## src/rtl/div_32_seq_if.sv

```systemverilog
// Request/response bundle between the pipeline control and the sequential divider.
// The master side issues divisions; the slave side is the divider itself.
interface div_32_seq_if #(
  parameter int WIDTH = 32
);
  logic             start;
  logic             is_signed;
  logic [WIDTH-1:0] dividend;
  logic [WIDTH-1:0] divisor;
  logic             busy;
  logic             done;
  logic [WIDTH-1:0] quotient;
  logic [WIDTH-1:0] remainder;
  logic             div_by_zero;

  modport master (
    output start, is_signed, dividend, divisor,
    input  busy, done, quotient, remainder, div_by_zero
  );

  modport slave (
    input  start, is_signed, dividend, divisor,
    output busy, done, quotient, remainder, div_by_zero
  );
endinterface

```

## src/rtl/div_32_seq.sv

```systemverilog
// Multi-cycle restoring divider for DIV/DIVU: one quotient bit per clock,
// sign correction in a final FIX cycle, results held for the HI/LO registers.
module div_32_seq #(
  parameter int WIDTH = 32,
  parameter int CNT_W = 6
) (
  input  logic         clk,
  input  logic         rst_n,
  div_32_seq_if.slave  bus
);

  typedef enum logic [1:0] {
    IDLE = 2'd0,
    RUN  = 2'd1,
    FIX  = 2'd2,
    DONE = 2'd3
  } state_e;

  localparam logic [CNT_W-1:0] LAST_ITER = CNT_W'(WIDTH - 1);

  state_e           state_q, state_d;
  logic [WIDTH:0]   r_q, r_d;          // partial remainder, one guard bit
  logic [WIDTH-1:0] q_q, q_d;          // dividend magnitude shifting into quotient
  logic [WIDTH-1:0] dvs_q, dvs_d;      // divisor magnitude
  logic [CNT_W-1:0] cnt_q, cnt_d;
  logic             signed_q, signed_d;
  logic             a_neg_q, a_neg_d;
  logic             b_neg_q, b_neg_d;
  logic [WIDTH-1:0] quo_q, quo_d;
  logic [WIDTH-1:0] rem_q, rem_d;
  logic             dbz_q, dbz_d;

  logic             a_neg_in, b_neg_in;
  logic [WIDTH-1:0] a_mag, b_mag;
  logic [WIDTH:0]   shifted, trial;
  logic [WIDTH-1:0] q_fix, r_fix;

  // Operand magnitudes; the most negative value maps onto itself, which is
  // exactly its magnitude when read as unsigned.
  assign a_neg_in = bus.is_signed & bus.dividend[WIDTH-1];
  assign b_neg_in = bus.is_signed & bus.divisor[WIDTH-1];
  assign a_mag    = a_neg_in ? -bus.dividend : bus.dividend;
  assign b_mag    = b_neg_in ? -bus.divisor  : bus.divisor;

  assign shifted  = {r_q[WIDTH-1:0], q_q[WIDTH-1]};
  assign trial    = shifted - {1'b0, dvs_q};

  // Quotient sign is the XOR of operand signs; remainder follows the dividend.
  assign q_fix    = (signed_q & (a_neg_q ^ b_neg_q)) ? -q_q : q_q;
  assign r_fix    = (signed_q & a_neg_q) ? -r_q[WIDTH-1:0] : r_q[WIDTH-1:0];

  // NOTE: sequential state uses non-blocking assignments so every register
  // samples the pre-edge value of its peers, independent of statement order.
  always_ff @(posedge clk) begin
    if (!rst_n) begin
      state_q  <= IDLE;
      r_q      <= '0;
      q_q      <= '0;
      dvs_q    <= '0;
      cnt_q    <= '0;
      signed_q <= 1'b0;
      a_neg_q  <= 1'b0;
      b_neg_q  <= 1'b0;
      quo_q    <= '0;
      rem_q    <= '0;
      dbz_q    <= 1'b0;
    end else begin
      state_q  <= state_d;
      r_q      <= r_d;
      q_q      <= q_d;
      dvs_q    <= dvs_d;
      cnt_q    <= cnt_d;
      signed_q <= signed_d;
      a_neg_q  <= a_neg_d;
      b_neg_q  <= b_neg_d;
      quo_q    <= quo_d;
      rem_q    <= rem_d;
      dbz_q    <= dbz_d;
    end
  end

  // NOTE: every signal driven here gets a hold default first, so no path
  // through the case statement can leave one unassigned and infer a latch.
  always_comb begin
    state_d  = state_q;
    r_d      = r_q;
    q_d      = q_q;
    dvs_d    = dvs_q;
    cnt_d    = cnt_q;
    signed_d = signed_q;
    a_neg_d  = a_neg_q;
    b_neg_d  = b_neg_q;
    quo_d    = quo_q;
    rem_d    = rem_q;
    dbz_d    = dbz_q;

    unique case (state_q)
      IDLE: begin
        if (bus.start) begin
          signed_d = bus.is_signed;
          a_neg_d  = a_neg_in;
          b_neg_d  = b_neg_in;
          dvs_d    = b_mag;
          r_d      = '0;
          q_d      = a_mag;
          cnt_d    = '0;
          if (bus.divisor == '0) begin
            // Zero divisor skips iteration; result is fixed regardless of sign mode.
            quo_d   = '1;
            rem_d   = bus.dividend;
            dbz_d   = 1'b1;
            state_d = DONE;
          end else begin
            state_d = RUN;
          end
        end
      end

      RUN: begin
        r_d   = trial[WIDTH] ? shifted : trial;
        q_d   = {q_q[WIDTH-2:0], ~trial[WIDTH]};
        cnt_d = cnt_q + CNT_W'(1);
        if (cnt_q == LAST_ITER) begin
          state_d = FIX;
        end
      end

      FIX: begin
        quo_d   = q_fix;
        rem_d   = r_fix;
        dbz_d   = 1'b0;
        state_d = DONE;
      end

      DONE: begin
        state_d = IDLE;
      end

      default: begin
        state_d = IDLE;
      end
    endcase
  end

  assign bus.busy        = (state_q != IDLE);
  assign bus.done        = (state_q == DONE);
  assign bus.quotient    = quo_q;
  assign bus.remainder   = rem_q;
  assign bus.div_by_zero = dbz_q;

  done_is_pulse: assert property (@(posedge clk) disable iff (!rst_n)
    bus.done |=> !bus.done);

endmodule
```

## src/flat_wrapper.sv

```systemverilog
// flat-port wrapper written by rule: the top's interface ports become plain ports
module div_32_seq_flat 
#(
  parameter int WIDTH = 32,
  parameter int CNT_W = 6
)
  (clk, rst_n, bus_start, bus_is_signed, bus_dividend, bus_divisor, bus_busy, bus_done, bus_quotient, bus_remainder, bus_div_by_zero);
  div_32_seq_if #(.WIDTH(WIDTH)) bus_i ();
  input  logic clk;
  input  logic rst_n;
  input wire logic [$bits(bus_i.start)-1:0] bus_start;
  input wire logic [$bits(bus_i.is_signed)-1:0] bus_is_signed;
  input wire logic [$bits(bus_i.dividend)-1:0] bus_dividend;
  input wire logic [$bits(bus_i.divisor)-1:0] bus_divisor;
  output wire logic [$bits(bus_i.busy)-1:0] bus_busy;
  output wire logic [$bits(bus_i.done)-1:0] bus_done;
  output wire logic [$bits(bus_i.quotient)-1:0] bus_quotient;
  output wire logic [$bits(bus_i.remainder)-1:0] bus_remainder;
  output wire logic [$bits(bus_i.div_by_zero)-1:0] bus_div_by_zero;
  assign bus_i.start = bus_start;
  assign bus_i.is_signed = bus_is_signed;
  assign bus_i.dividend = bus_dividend;
  assign bus_i.divisor = bus_divisor;
  assign bus_busy = bus_i.busy;
  assign bus_done = bus_i.done;
  assign bus_quotient = bus_i.quotient;
  assign bus_remainder = bus_i.remainder;
  assign bus_div_by_zero = bus_i.div_by_zero;
  div_32_seq #(.WIDTH(WIDTH), .CNT_W(CNT_W)) u_core (.clk(clk), .rst_n(rst_n), .bus(bus_i));
endmodule
```

## config.mk

```make
export PLATFORM = asap7
export DESIGN_NAME = div_32_seq_flat
export DESIGN_NICKNAME = d
export VERILOG_FILES = /design/src/rtl/div_32_seq_if.sv /design/src/rtl/div_32_seq.sv /design/src/flat_wrapper.sv
export SDC_FILE = /design/constraint.sdc
export NUM_CORES = 1
export LEC_CHECK = 0
export BUFFER_PORTS_ARGS = -buffer_cell BUFx2_ASAP7_75t_R
export CAP_MARGIN = 10
export CORE_AREA = 1.2 1.2 14.7 28.3
export CORNER = BC
export CTS_BUF_LIST = BUFx16f_ASAP7_75t_R
export CTS_CLUSTER_DIAMETER = 25
export DETAILED_ROUTE_END_ITERATION = 16
export DIE_AREA = 0 0 15.9 29.5
export PLACE_DENSITY = 0.74
export SKIP_LAST_GASP = 1
export SLEW_MARGIN = 10
export SYNTH_ARGS = -nofsm -noshare
export SYNTH_HDL_FRONTEND = slang
export SYNTH_SLANG_ARGS = --single-unit
```

## constraint.sdc

```tcl
# times in ps, capacitances in fF
create_clock -name clk -period 450 [get_ports clk]
set_clock_uncertainty 5 [all_clocks]
set_input_delay 67.5 -clock clk [delete_from_list [all_inputs] [get_ports clk]]
set_output_delay 67.5 -clock clk [all_outputs]
set_load 2 [all_outputs]
```

# Word-level counts from Yosys, hierarchy flattened
# Cells that the tools add are included.
# Widths: inputs -> output; s select.
word_totals:
  ff_bits: 172
  latchBits: 0
  ramBits: 0
  mem_bits_ro: 0
  inputBits: 68
  output_inout_bits: 67
  elab_cells: 63
  mem_count: 0
classes:
  addsub: 6
  multipliers: 0
  div_mod_pow: 0
  order_cmp: 0
  eq_ne: 7
  shift: 0
  mux: 24
  bitwise_logic: 6
  n_reduce_logical: 9
ops:
  columns: ["op", "n"]
  rows:
  - ["$mux 32", 11]
  - ["$pmux 32 s2", 4]
  - ["$neg 32->32", 4]
  - ["$sub 33x32->33", 1]
  - ["$logic_not 32->1", 1]
  - ["$pmux 6 s2", 1]
  - ["$pmux 2 s4", 1]
  - ["$add 6x1->6 const B", 1]
  - ["$eq 6x5->1 const B", 1]
  - ["$mux 2", 3]
  - ["$mux 6", 1]
  - ["$reduce_and 2->1", 3]
  - ["$reduce_bool 2->1", 3]
  - ["$and 1x1->1", 4]
  - ["$eq 2x2->1 const B", 2]
  - ["$ne 2x1->1 const B", 2]
  - ["$reduce_and 3->1", 1]
  - ["$eq 2x1->1 const B", 1]
  - ["$logic_not 2->1", 1]
  - ["$mux 1", 2]
  - ["$ne 2x2->1 const B", 1]
  - ["$pmux 1 s2", 1]
  - ["$not 1->1", 1]
  - ["$xor 1x1->1", 1]

# Depth between registers and ports, before layout
# Gate-level depths: netlist of the first run.
depth:
  word_depth: 4
  mapped_depth: 14
  ltp_nobuf: 13

# Worst setup path after synthesis of the first run
# Ideal clock, no wire load.
synth_path:
  kind: "input -> register"
  from: "in bus_divisor[4]"
  to: "reg u_core.rem_q[10] (netlist: u_core.bus.remainder[10])"
  setup_time_ps: 15.2
  t_arrival_ps: 379.4
  required_time_ps: 429.8
  path_slack_ps: 50.4
  cell_stages: 11
  n_path_buf: 2
  cell_sequence: "OR5x1 > OR5x1 > OR4x1 > OR4x1 > OR4x1 > OR3x1 > AND2x2 > BUFx2 > BUFx3 > NAND2x1 > OA211x2"
synth_between:
  elab_chain_len: 3
synth_lines:
  columns: ["item", "line", "text"]
  rows:
  - ["start: declaration", "flat_wrapper.sv:14", "input wire logic [$bits(bus_i.divisor)-1:0] bus_divisor;"]
  - ["$logic_not 32->1", "div_32_seq.sv:107", "if (bus.divisor == '0) begin"]
  - ["$ne 2x1->1 (no line)", null, null]
  - ["$reduce_and 3->1 (no line)", null, null]
  - ["end signal: assignment", "div_32_seq.sv:77", "rem_q <= rem_d;"]
  - ["end: declaration", "div_32_seq.sv:30", "logic [WIDTH-1:0] rem_q, rem_d;"]
# Every way passes these cells.
# A chain may end at the register's enable or synchronous reset.

# Worst setup path in the final report of the first run
layout_path:
  from: "reg u_core.dvs_q[0]"
  to: "reg u_core.r_q[2]"
layout_between:
  elab_chain_len: 3
layout_lines:
  columns: ["item", "line", "text"]
  rows:
  - ["start: declaration", "div_32_seq.sv:24", "logic [WIDTH-1:0] dvs_q, dvs_d;"]
  - ["start signal: assignment", "div_32_seq.sv:71", "dvs_q <= dvs_d;"]
  - ["$sub 33x32->33", "div_32_seq.sv:46", "assign trial = shifted - {1'b0, dvs_q};"]
  - ["$mux 32", "div_32_seq.sv:120", "r_d = trial[WIDTH] ? shifted : trial;"]
  - ["$pmux 32 s2", "div_32_seq.sv:97", "unique case (state_q)"]
  - ["end signal: assignment", "div_32_seq.sv:69", "r_q <= r_d;"]
  - ["end: declaration", "div_32_seq.sv:22", "logic [WIDTH:0] r_q, r_d;"]
# Every way passes these cells.

==> results by group, run 1 <==
Synthesis
  • Post-synthesis instance total: roughly 1.5k
  • Main synth FF type: DFFHQNx1_ASAP7_75t_R
  • Sequential-to-total area share from yosys stat: 27.1%
  • Cell area after synthesis: about 190 sq um
  • Proportion of synthesized flip-flops having asynchronous set or reset: 0%
  • Synthesized area divided by synthesized cell count: approximately 0.13 sq um
  • Top cells by area, synth: DFFHQNx1_ASAP7_75t_R, XNOR2x2_ASAP7_75t_R, AO21x1_ASAP7_75t_R
  • Cell type with the highest aggregate area in the netlist: DFFHQNx1_ASAP7_75t_R
  • Post-synthesis register bit count: around 170
  • Proportion of netlist area held by the largest area contributor: between 20% and 30%
  • Distinct cell type count of the synthesized netlist: 39
  • Total of warnings raised by yosys: 1
  • Syn Nets: approximately 1.5k

Global routing
  • Number of global-route vias before repair: around 13k
  • Wire length of the first global-routing pass: approximately 6.4 mm
  • Overall global routing resource usage: between 10% and 20%
  • Total congestion overflow: 0
  • Pin count of the biggest net entering global routing: 67

Power and ir drop
  • Areal power density over the cells: between 10000 and 15000 nW/um^2
  • Leakage: between 100 and 150 nW
  • Largest voltage drop on the vdd net: about 5.4 mV
  • Pwr Total: about 0.0025 W

Clock tree
  • Clock latency of the later-clocked register in the worst-skew pair: ~54 ps
  • Root buffer cell: BUFx16f_ASAP7_75t_R
  • Total CTS buffers: 17
  • Buffer count from post-CTS setup fixing: 0
  • TritonCTS clock tree: done
  • Number of buffers on the longest clock path: 2
  • CTS sink count: about 170
  • Number of H-tree levels: 4
  • Clock-pin slew of the registers on the worst-case setup and hold paths: 12 ps
  • Quantity of gates resized following cts: 0
  • Hold-fix buffers, CTS: 0

Finish
  • Share of post-route cells with drive strength above 1: between 40 and 50%
  • N_diodes: 0
  • Final layout net count: ~1.6k
  • Fillers: 1972
  • Final cell count without fillers: ~1.7k
  • Post-layout instance area: 203 sq um
  • Core occupancy in the finished layout: 56.6%
  • Total area of sequential cells: approximately 50 sq um
  • Area of combinational cells with multiple inputs: approximately 120 sq um
  • Layout overhead on the synthesized area: 9.77%

Setup path
  • Type of destination of the critical path: register
  • Worst R2R Setup Slack: approximately 36 ps
  • WP data required: 492 ps
  • CP arrival: 456 ps
  • Worst Path Max Fanout: 38
  • Critical path class: reg -> reg
  • CP startpoint kind: register
  • Reg2reg path depth: 14

Min path
  • Worst hold stages: 3
  • Path type of the worst min-delay path: in -> reg

Routing
  • Pre-antenna DRT Iters: 4
  • Post-detailed-route via-to-cell ratio: roughly 7.7
  • Routed via count: between 10k and 15k
  • Number of DRC markers in iteration 0: ~260
  • Residual DRC count: 0
  • Antenna violation net count after detailed routing: 0
  • Routed wire length per instance: ~2.4 um
  • Sum of routed wire length over all layers: 4.16 mm

Timing
  • RSZ-0062 raised after global routing: false
  • Final Setup Violations: 0
  • Fmax: 2420 MHz
  • Number of hold violations in the final report: 0
  • Tcrit/Tclk final: slightly above 90%
  • Final number of max-transition violations: 0
  • Slew margin rel.: between 40 and 50%
  • Total negative slack: 0 ps
  • Crit path time final: 414 ps
  • Actual transition at the worst max-transition pin: about 180 ps

Die
  • Area inside the core boundary: 359 sq um
  • Die area: approximately 470 sq um
  • Number of primary I/O pins: around 140
  • Die Span X: 15.9 um
  • Starting Density: 51.6%
  • Vertical extent of the die: 29.5 um
  • Floorplan row count: 99

Placement
  • Placed wire-length estimate: approximately 3.3 mm
  • Port Buffer Count: between 100 and 150
  • Weighted congestion at the end of routability-driven global placement: between 0.5 and 0.6
  • Post-place instance area: 195 sq um
  • Cell count after placement: ~1.7k

Outcome
  • Outcome: complete, no violations

Flow run
  • Max Cap Violations: 0
==> per-layer routing <==
layer	GRT usage (%)	vias up	wire length, um
M4	2.07	94	298
M2	19.9	7405	1340
M7	0	-	0
M3	25.9	611	2400
M6	0	0	0
M1	-	5308	-
M5	3.08	0	129
==> layout by cell type, fill, tap and decap left out, drive strengths merged, types with 22 or more instances in the layout <==
cell      n
XNOR2   150
NOR2     26
AO21    113
OA211    84
AND2     98
BUF     175
NAND2    97
AOI221   34
OR2      29
OAI22    22
OA21     82
DFFHQN  172
XOR2     26
AO32     38
AND3     69
OR3      68
INV     130
OAI21    37
==> power breakdown <==
| group | switching [W] | leakage (nW) | internal [W] |
|---|---|---|---|
| clock | 0.000292 | 7.39 | 0.000411 |
| sequential | 0.0000937 | 28.0 | 0.000684 |
| combinational | 0.000481 | 106 | 0.000545 |
==> synth_stat cells (all sizes together), types with 3 or more instances <==
cell type and instances:
AND2 98, AOI221 34, AND5 7, NOR2 26, OAI21 37, OR2 29, OA211 84, OR4 10
DFFHQN 172, XOR2 26, MAJ 20, AO21 113, OR3 68, AO32 38, AND4 11, NAND2 97
AO221 7, XNOR2 150, BUF 111, INV 121, AND3 69, OA222 3, OR5 4, OAI22 22
OA21 82, AOI21 13, AO22 8
==> cell families after synthesis <==
kind of cell	share of synthesized area (%)
xor+xnor	15.2
buf+inv	7.30
compound gates	28.5
flops	27.1
simple gates	20.4
fa+ha+maj	1.53
==> state kept, by name, summed over array words and instances, names as in the netlist <==
name / cells
u_core.a_neg_q: 1
u_core.bus.quotient: 32
u_core.r_q: 32
u_core.b_neg_q: 1
u_core.q_q: 32
u_core.state_q: 2
u_core.bus.div_by_zero: 1
u_core.signed_q: 1
u_core.cnt_q: 6
u_core.bus.remainder: 32
u_core.dvs_q: 32
==> path summary, 6_finish.rpt <==
check,start,to
worst max-delay path,u_core.dvs_q[0],u_core.r_q[2]
worst min-delay path,bus_divisor[27],u_core.dvs_q[27]
worst max register to register,u_core.dvs_q[0],u_core.r_q[2]
worst min register to register,u_core.bus.quotient[5],u_core.bus.quotient[5]
==> final cells by class <==
type / instances / area share (%)
timing repair buffer: 156 / 5.95
sequential: 172 / 24.6
tap: 198 / 2.84
multi-input combinational: 1070 / 59.8
clock buffer: 19 / 3.00
inverter: 121 / 2.61
clock inverter: 13 / 1.13
==> per-stage QoR <==
step / hold WS (ps) / setup WS [ps]
global placement: 37.2 / 24.3
finish: 33.0 / 36.4
CTS: 28.4 / 44.6
detailed placement: 37.1 / 20.8
global route: 30.9 / 30.6
floorplan: 34.2 / 50.4
==> critical path, stage by stage (launching register included) <==
cell and delay, ps:
DFFHQNx1_ASAP7_75t_R 45, INVx1_ASAP7_75t_R 15, NAND2x1_ASAP7_75t_R 13, FAx1_ASAP7_75t_R 27
INVx1_ASAP7_75t_R 11, OA211x2_ASAP7_75t_R 24, OA31x2_ASAP7_75t_R 24, OA21x2_ASAP7_75t_R 23
AO221x1_ASAP7_75t_R 31, AND4x1_ASAP7_75t_R 30, OA21x2_ASAP7_75t_R 31, NOR2x1_ASAP7_75t_R 28
BUFx6f_ASAP7_75t_R 29, OR3x1_ASAP7_75t_R 29, AO32x1_ASAP7_75t_R 22
(Power assumes the default switching activity.)
==> inputs of run 2 (changes only) <==
--- a/config.mk
+++ b/config.mk
@@ -13,6 +13,7 @@
 export CTS_CLUSTER_DIAMETER = 25
 export DETAILED_ROUTE_END_ITERATION = 16
 export DIE_AREA = 0 0 15.9 29.5
+export GPL_TIMING_DRIVEN = 0
 export PLACE_DENSITY = 0.74
 export SKIP_LAST_GASP = 1
 export SLEW_MARGIN = 10
==> results by group, run 2 (synthesis results as in run 1) <==
Setup path
  • Setup crit start: bus_divisor[3]
  • Slowest-stage cell, CP: OR5x1_ASAP7_75t_R
  • Cell seen most often among critical-path stages: OR4x1_ASAP7_75t_R
  • CP startpoint kind: input port
  • Critical R2R Capture: u_core.r_q[27]
  • Critical path's largest stage delay: 45 ps
  • Type of destination of the critical path: register
  • Reg2reg path depth: 14
  • Kind of cell adding the most delay to the critical path: simple AND/OR/NAND/NOR gates
  • Critical path class: in -> reg
  • Total stage count of the critical path: 12
  • WP data required: approximately 480 ps
  • CP arrival: about 440 ps
  • Reg2Reg Launch Point: u_core.r_q[0]
  • Critical path capture point: u_core.bus.remainder[22]
  • Worst Path Max Fanout: 10
  • Critical path cell sequence: BUFx2 -> OR5x1 -> OR5x1 -> OR4x1 -> OR4x1 -> OR4x1 -> OR3x1 -> AND2x2 -> BUFx2 -> BUFx3 -> NAND2x1 -> OA211x2
  • Buffers & Inverters on Critical Path: 3
  • Worst R2R Setup Slack: 51 ps

Outcome
  • Outcome: complete, no violations

Die
  • Starting Density: approximately 52%
  • Die area: 469 sq um
  • Number of primary I/O pins: approximately 140
  • Area inside the core boundary: approximately 360 sq um
  • Vertical extent of the die: 29.5 um
  • Floorplan row count: a little under 100
  • Die Span X: roughly 16 um

Power and ir drop
  • Largest voltage drop on the vdd net: 5.63 mV
  • Leakage: around 150 nW
  • Areal power density over the cells: around 12000 nW/um^2

Finish
  • Total area of sequential cells: approximately 50 sq um
  • Area of combinational cells with multiple inputs: approximately 120 sq um
  • Fillers: 2012
  • Most common library cell in the layout ignoring fill and taps: BUFx2_ASAP7_75t_R
  • Layout overhead on the synthesized area: 12.0%
  • N_diodes: 0
  • Post-layout instance area: slightly above 200 sq um
  • Top library cells by usage in the layout, fill and taps aside: BUFx2_ASAP7_75t_R, DFFHQNx1_ASAP7_75t_R, XNOR2x2_ASAP7_75t_R
  • Share of post-route cells with drive strength above 1: roughly 47%
  • Final layout net count: 1695

Timing
  • RSZ-0062 raised after global routing: false
  • Slew margin rel.: approximately 80%
  • Total negative slack: 0 ps
  • Final number of max-transition violations: 0
  • Crit path time final: 408 ps
  • Number of hold violations in the final report: 0
  • Fmax: about 2400 MHz
  • Actual transition at the worst max-transition pin: 63.8 ps
  • Final Setup Violations: 0
  • Tcrit/Tclk final: between 90% and 100%

Global routing
  • Wire length of the first global-routing pass: around 7.1 mm
  • Number of global-route vias before repair: 13.2k
  • Overall global routing resource usage: approximately 12%
  • Total congestion overflow: 0
  • Pin count of the biggest net entering global routing: 17

Clock tree
  • Hold-fix buffers, CTS: 0
  • TritonCTS clock tree: done
  • Total CTS buffers: 17
  • Number of buffers on the longest clock path: 2
  • CTS sink count: 172
  • Number of H-tree levels: 4
  • Root buffer cell: BUFx16f_ASAP7_75t_R
  • Clock latency of the later-clocked register in the worst-skew pair: ~52 ps
  • Quantity of gates resized following cts: 0
  • Clock-pin slew of the registers on the worst-case setup and hold paths: 10 ps
  • Buffer count from post-CTS setup fixing: 0

Flow run
  • Max Cap Violations: 0

Routing
  • Pre-antenna DRT Iters: 4
  • Routed wire length per instance: 2.61 um
  • Routed via count: 13.9k
  • Sum of routed wire length over all layers: 4.80 mm
  • Antenna violation net count after detailed routing: 0
  • Post-detailed-route via-to-cell ratio: between 7 and 8
  • Number of DRC markers in iteration 0: approximately 280
  • Residual DRC count: 0

Min path
  • Path type of the worst min-delay path: reg -> reg

Placement
  • Post-place instance area: 201 sq um
  • Placed wire-length estimate: around 4 mm
  • Weighted congestion at the end of routability-driven global placement: around 0.62
  • Port Buffer Count: 133
run 2: cell types whose count changed in the layout (fill, tap and decap cells not counted), sizes merged:
cell and change:
BUF +87, CKINVDC -4, INV +5
run 2: layout make-up:
type | count | area share, %
inverters | 121 | 2.55
well taps | 198 | 2.78
repair buffers | 133 | 4.67
clock inverters | 14 | 0.471
clock buffers | 18 | 2.78
plain buffers | 111 | 3.97
flip-flops and latches | 172 | 24.2
multi-input cells | 1070 | 58.6
run 2: worst min path at each step:
stage | start | to | slack (ps) | cells after the start
after floorplan | u_core.bus.div_by_zero | u_core.bus.div_by_zero | 34 | 1
after global placement | u_core.bus.div_by_zero | u_core.bus.div_by_zero | 36 | 1
after detailed placement | u_core.bus.div_by_zero | u_core.bus.div_by_zero | 35 | 1
after CTS | bus_divisor[0] | u_core.dvs_q[0] | 32 | 2
after global routing | bus_divisor[27] | u_core.dvs_q[27] | 37 | 3
final | u_core.bus.div_by_zero | u_core.bus.div_by_zero | 36 | 1
run 2: per-stage QoR:
step | hold WS (ps) | utilization [%] | power, W | instances | worst slack [ps]
6_report | 35.9 | 57.8 | 0.00249 | 1837 | 41.7
4_1_cts | 32.0 | 57.8 | 0.00248 | 1837 | 44.4
5_1_grt | 36.6 | 57.8 | 0.00254 | 1837 | 33.5
3_3_place_gp | 36.2 | 55.9 | 0.00185 | 1805 | -5.36
3_5_place_dp | 35.5 | 55.9 | 0.00186 | 1805 | -8.35
2_1_floorplan | 34.2 | - | 0.00169 | 1474 | 50.4
run 2: per-layer routing:
layer	wire length [um]	vias to the layer above	part of all wire (%)	GRT usage, %
M4	388	118	8.1	2.57
M6	2	2	0.042	0.0674
M2	1390	7595	29	21.1
M5	183	3	3.8	3.69
M7	5	-	0.10	0.119
M1	-	5484	-	-
M3	2830	719	59	31.0
run 2: worst reg2reg max path, stage by stage (launching register included):
cell and delay [ps]:
DFFHQNx1_ASAP7_75t_R 34, BUFx2_ASAP7_75t_R 23, INVx1_ASAP7_75t_R 21, FAx1_ASAP7_75t_R 28, INVx1_ASAP7_75t_R 11, OA211x2_ASAP7_75t_R 24, OA31x2_ASAP7_75t_R 24, OA21x2_ASAP7_75t_R 23
AO221x1_ASAP7_75t_R 32, AND4x1_ASAP7_75t_R 31, OA21x2_ASAP7_75t_R 21, NOR2x1_ASAP7_75t_R 22, BUFx2_ASAP7_75t_R 35, AO22x1_ASAP7_75t_R 33, OA211x2_ASAP7_75t_R 22
run 2: report_power, final:
group	leakage (nW)	switching (W)	total (W)	internal, W
clock network	6.51	0.000260	0.000638	0.000378
logic	111	0.000533	0.00109	0.000561
registers	28.0	0.0000706	0.000756	0.000685
total	145	0.000863	0.00249	0.00162
==> inputs of run 3 (changes only) <==
--- a/config.mk
+++ b/config.mk
@@ -7,14 +7,15 @@
 export LEC_CHECK = 0
 export BUFFER_PORTS_ARGS = -buffer_cell BUFx2_ASAP7_75t_R
 export CAP_MARGIN = 10
-export CORE_AREA = 1.2 1.2 14.7 28.3
+export CORE_AREA = 1.2 1.2 15.5 29.9
 export CORNER = BC
 export CTS_BUF_LIST = BUFx16f_ASAP7_75t_R
 export CTS_CLUSTER_DIAMETER = 25
 export DETAILED_ROUTE_END_ITERATION = 16
-export DIE_AREA = 0 0 15.9 29.5
+export DIE_AREA = 0 0 16.7 31.1
 export GPL_TIMING_DRIVEN = 0
-export PLACE_DENSITY = 0.74
+export PLACE_DENSITY = 0.68
+export REMOVE_ABC_BUFFERS = 1
 export SKIP_LAST_GASP = 1
 export SLEW_MARGIN = 10
 export SYNTH_ARGS = -nofsm -noshare
==> results by group, run 3 (synthesis results as in run 1) <==
Setup path
  • Buffers & Inverters on Critical Path: 3
  • CP arrival: 463 ps
  • Worst R2R Setup Slack: about 25 ps
  • Reg2reg path depth: 14
  • WP data required: slightly below 500 ps
  • Kind of cell adding the most delay to the critical path: simple AND/OR/NAND/NOR gates
  • Reg2Reg Launch Point: u_core.r_q[0]
  • Setup crit start: bus_divisor[3]
  • Critical R2R Capture: u_core.r_q[25]
  • Critical path's largest stage delay: around 45 ps
  • Total stage count of the critical path: 12
  • CP startpoint kind: input port
  • Worst Path Max Fanout: 37
  • Type of destination of the critical path: register
  • Slowest-stage cell, CP: OR5x1_ASAP7_75t_R
  • Critical path cell sequence: BUFx2 -> OR5x1 -> OR5x1 -> OR4x1 -> OR4x1 -> OR4x1 -> OR3x1 -> AND2x4 -> BUFx16f -> BUFx16f -> NAND2x1 -> OA211x2
  • Cell seen most often among critical-path stages: OR4x1_ASAP7_75t_R
  • Critical path class: in -> reg

Min path
  • Path type of the worst min-delay path: in -> reg
  • Start point of the worst hold path: bus_divisor[27]
  • Worst hold stages: 3
  • Min-Delay Endpoint: u_core.dvs_q[27]

Placement
  • Weighted congestion at the end of routability-driven global placement: just over 0.6
  • Placed wire-length estimate: ~3.2 mm
  • Port Buffer Count: 134

Finish
  • Top library cells by usage in the layout, fill and taps aside: DFFHQNx1_ASAP7_75t_R, XNOR2x2_ASAP7_75t_R, BUFx2_ASAP7_75t_R
  • Final layout net count: between 1.5k and 2k
  • Share of post-route cells with drive strength above 1: between 40% and 50%
  • N_diodes: 0
  • Most common library cell in the layout ignoring fill and taps: DFFHQNx1_ASAP7_75t_R
  • Layout overhead on the synthesized area: 10.3%

Die
  • Die area: between 500 and 600 sq um
  • Die Span X: ~17 um
  • Vertical extent of the die: roughly 31 um
  • Number of primary I/O pins: ~140
  • Starting Density: between 40% and 50%
  • Area inside the core boundary: 404 sq um
  • Floorplan row count: approximately 110

Routing
  • Number of DRC markers in iteration 0: ~320
  • M2 WL: between 1 and 1.5 mm
  • Antenna violation net count after detailed routing: 0
  • Routed wire length per instance: roughly 2.4 um
  • Routed via count: ~13k
  • Post-detailed-route via-to-cell ratio: 7.58
  • Top metal layer carrying routed signals: M5
  • Wire length on M3: 2.32 mm
  • Residual DRC count: 0
  • Pre-antenna DRT Iters: 4
  • Sum of routed wire length over all layers: between 4 and 5 mm
  • Detailed-routed wire length on M4: 263 um

Timing
  • Final Setup Violations: 0
  • Actual transition at the worst max-transition pin: around 180 ps
  • Crit path time final: roughly 430 ps
  • Tcrit/Tclk final: 95.8%
  • Total negative slack: 0 ps
  • Final number of max-transition violations: 0
  • Slew margin rel.: 42.2%
  • RSZ-0062 raised after global routing: false
  • Number of hold violations in the final report: 0
  • Fmax: about 2300 MHz

Power and ir drop
  • Pwr Total: about 0.0025 W
  • Largest voltage drop on the vdd net: ~5.5 mV
  • Leakage: about 140 nW
  • Areal power density over the cells: ~12000 nW/um^2

Global routing
  • Pin count of the biggest net entering global routing: 108
  • Wire length of the first global-routing pass: between 6 and 7 mm
  • Overall global routing resource usage: 9.48%
  • Total congestion overflow: 0
  • Number of global-route vias before repair: 12.3k

Clock tree
  • CTS sink count: roughly 170
  • Number of H-tree levels: 4
  • Hold-fix buffers, CTS: 0
  • TritonCTS clock tree: done
  • Number of buffers on the longest clock path: 2
  • Clock-pin slew of the registers on the worst-case setup and hold paths: roughly 11 ps
  • Total CTS buffers: 17
  • Clock latency of the later-clocked register in the worst-skew pair: 52 ps
  • Root buffer cell: BUFx16f_ASAP7_75t_R

Flow run
  • Max Cap Violations: 0

Outcome
  • Outcome: complete, no violations
## run 3: worst max path at each step
stage               slack [ps]                        to
floorplan                  -97  u_core.bus.remainder[16]
global placement          -232  u_core.bus.remainder[26]
detailed placement         -56   u_core.bus.remainder[3]
CTS                         18             u_core.r_q[5]
global route                 9   u_core.bus.remainder[3]
finish                      19   u_core.bus.remainder[3]
## run 3: timing repair
action | CTS | global route
gates resized for setup | 2 | 0
pin swaps | 0 | 1
gates cloned | 0 | 0
setup buffers | 0 | 5
endpoints found under the setup margin | 15 | 2
## run 3: tightest hold or removal path, delay by kind of cell
kind / cells / cell delay (ps)
compound gates: 1 / 6
buf+inv: 1 / 12
xor+xnor: 1 / 17
## run 3: metal layers
metal / vias up / GRT usage (%)
M6: 0 / 0
M2: 7379 / 18.2
M5: 0 / 2.63
M7: - / 0
M3: 530 / 22.4
M4: 88 / 2.04
M1: 5294 / -
## run 3: layout make-up
type,count,area [sq um]
fillers,2118,200
multi-input cells,1070,122
flip-flops and latches,172,50.2
repair buffers,149,13.2
well taps,210,6.12
clock buffers,19,6.09
inverters,121,5.31
clock inverters,13,1.68
## run 3: through the flow
step           std cells  setup slack, ps  utilization, %  area (sq um)  hold slack [ps]
5_1_grt             1754             8.74            50.6           205             31.0
3_3_place_gp        1707             -232            47.8           193             36.4
4_1_cts             1747             17.9            50.3           203             28.8
3_5_place_dp        1715            -56.2            48.4           195             36.7
6_report            1754             18.9            50.6           205             35.6
2_1_floorplan       1363            -96.9               -           177             34.7
## run 3: power breakdown
group	leakage, nW	switching, W	internal, W
clock network	7.17	0.000281	0.000406
registers	28.0	0.0000971	0.000684
logic	108	0.000482	0.000569
total	144	0.000860	0.00166
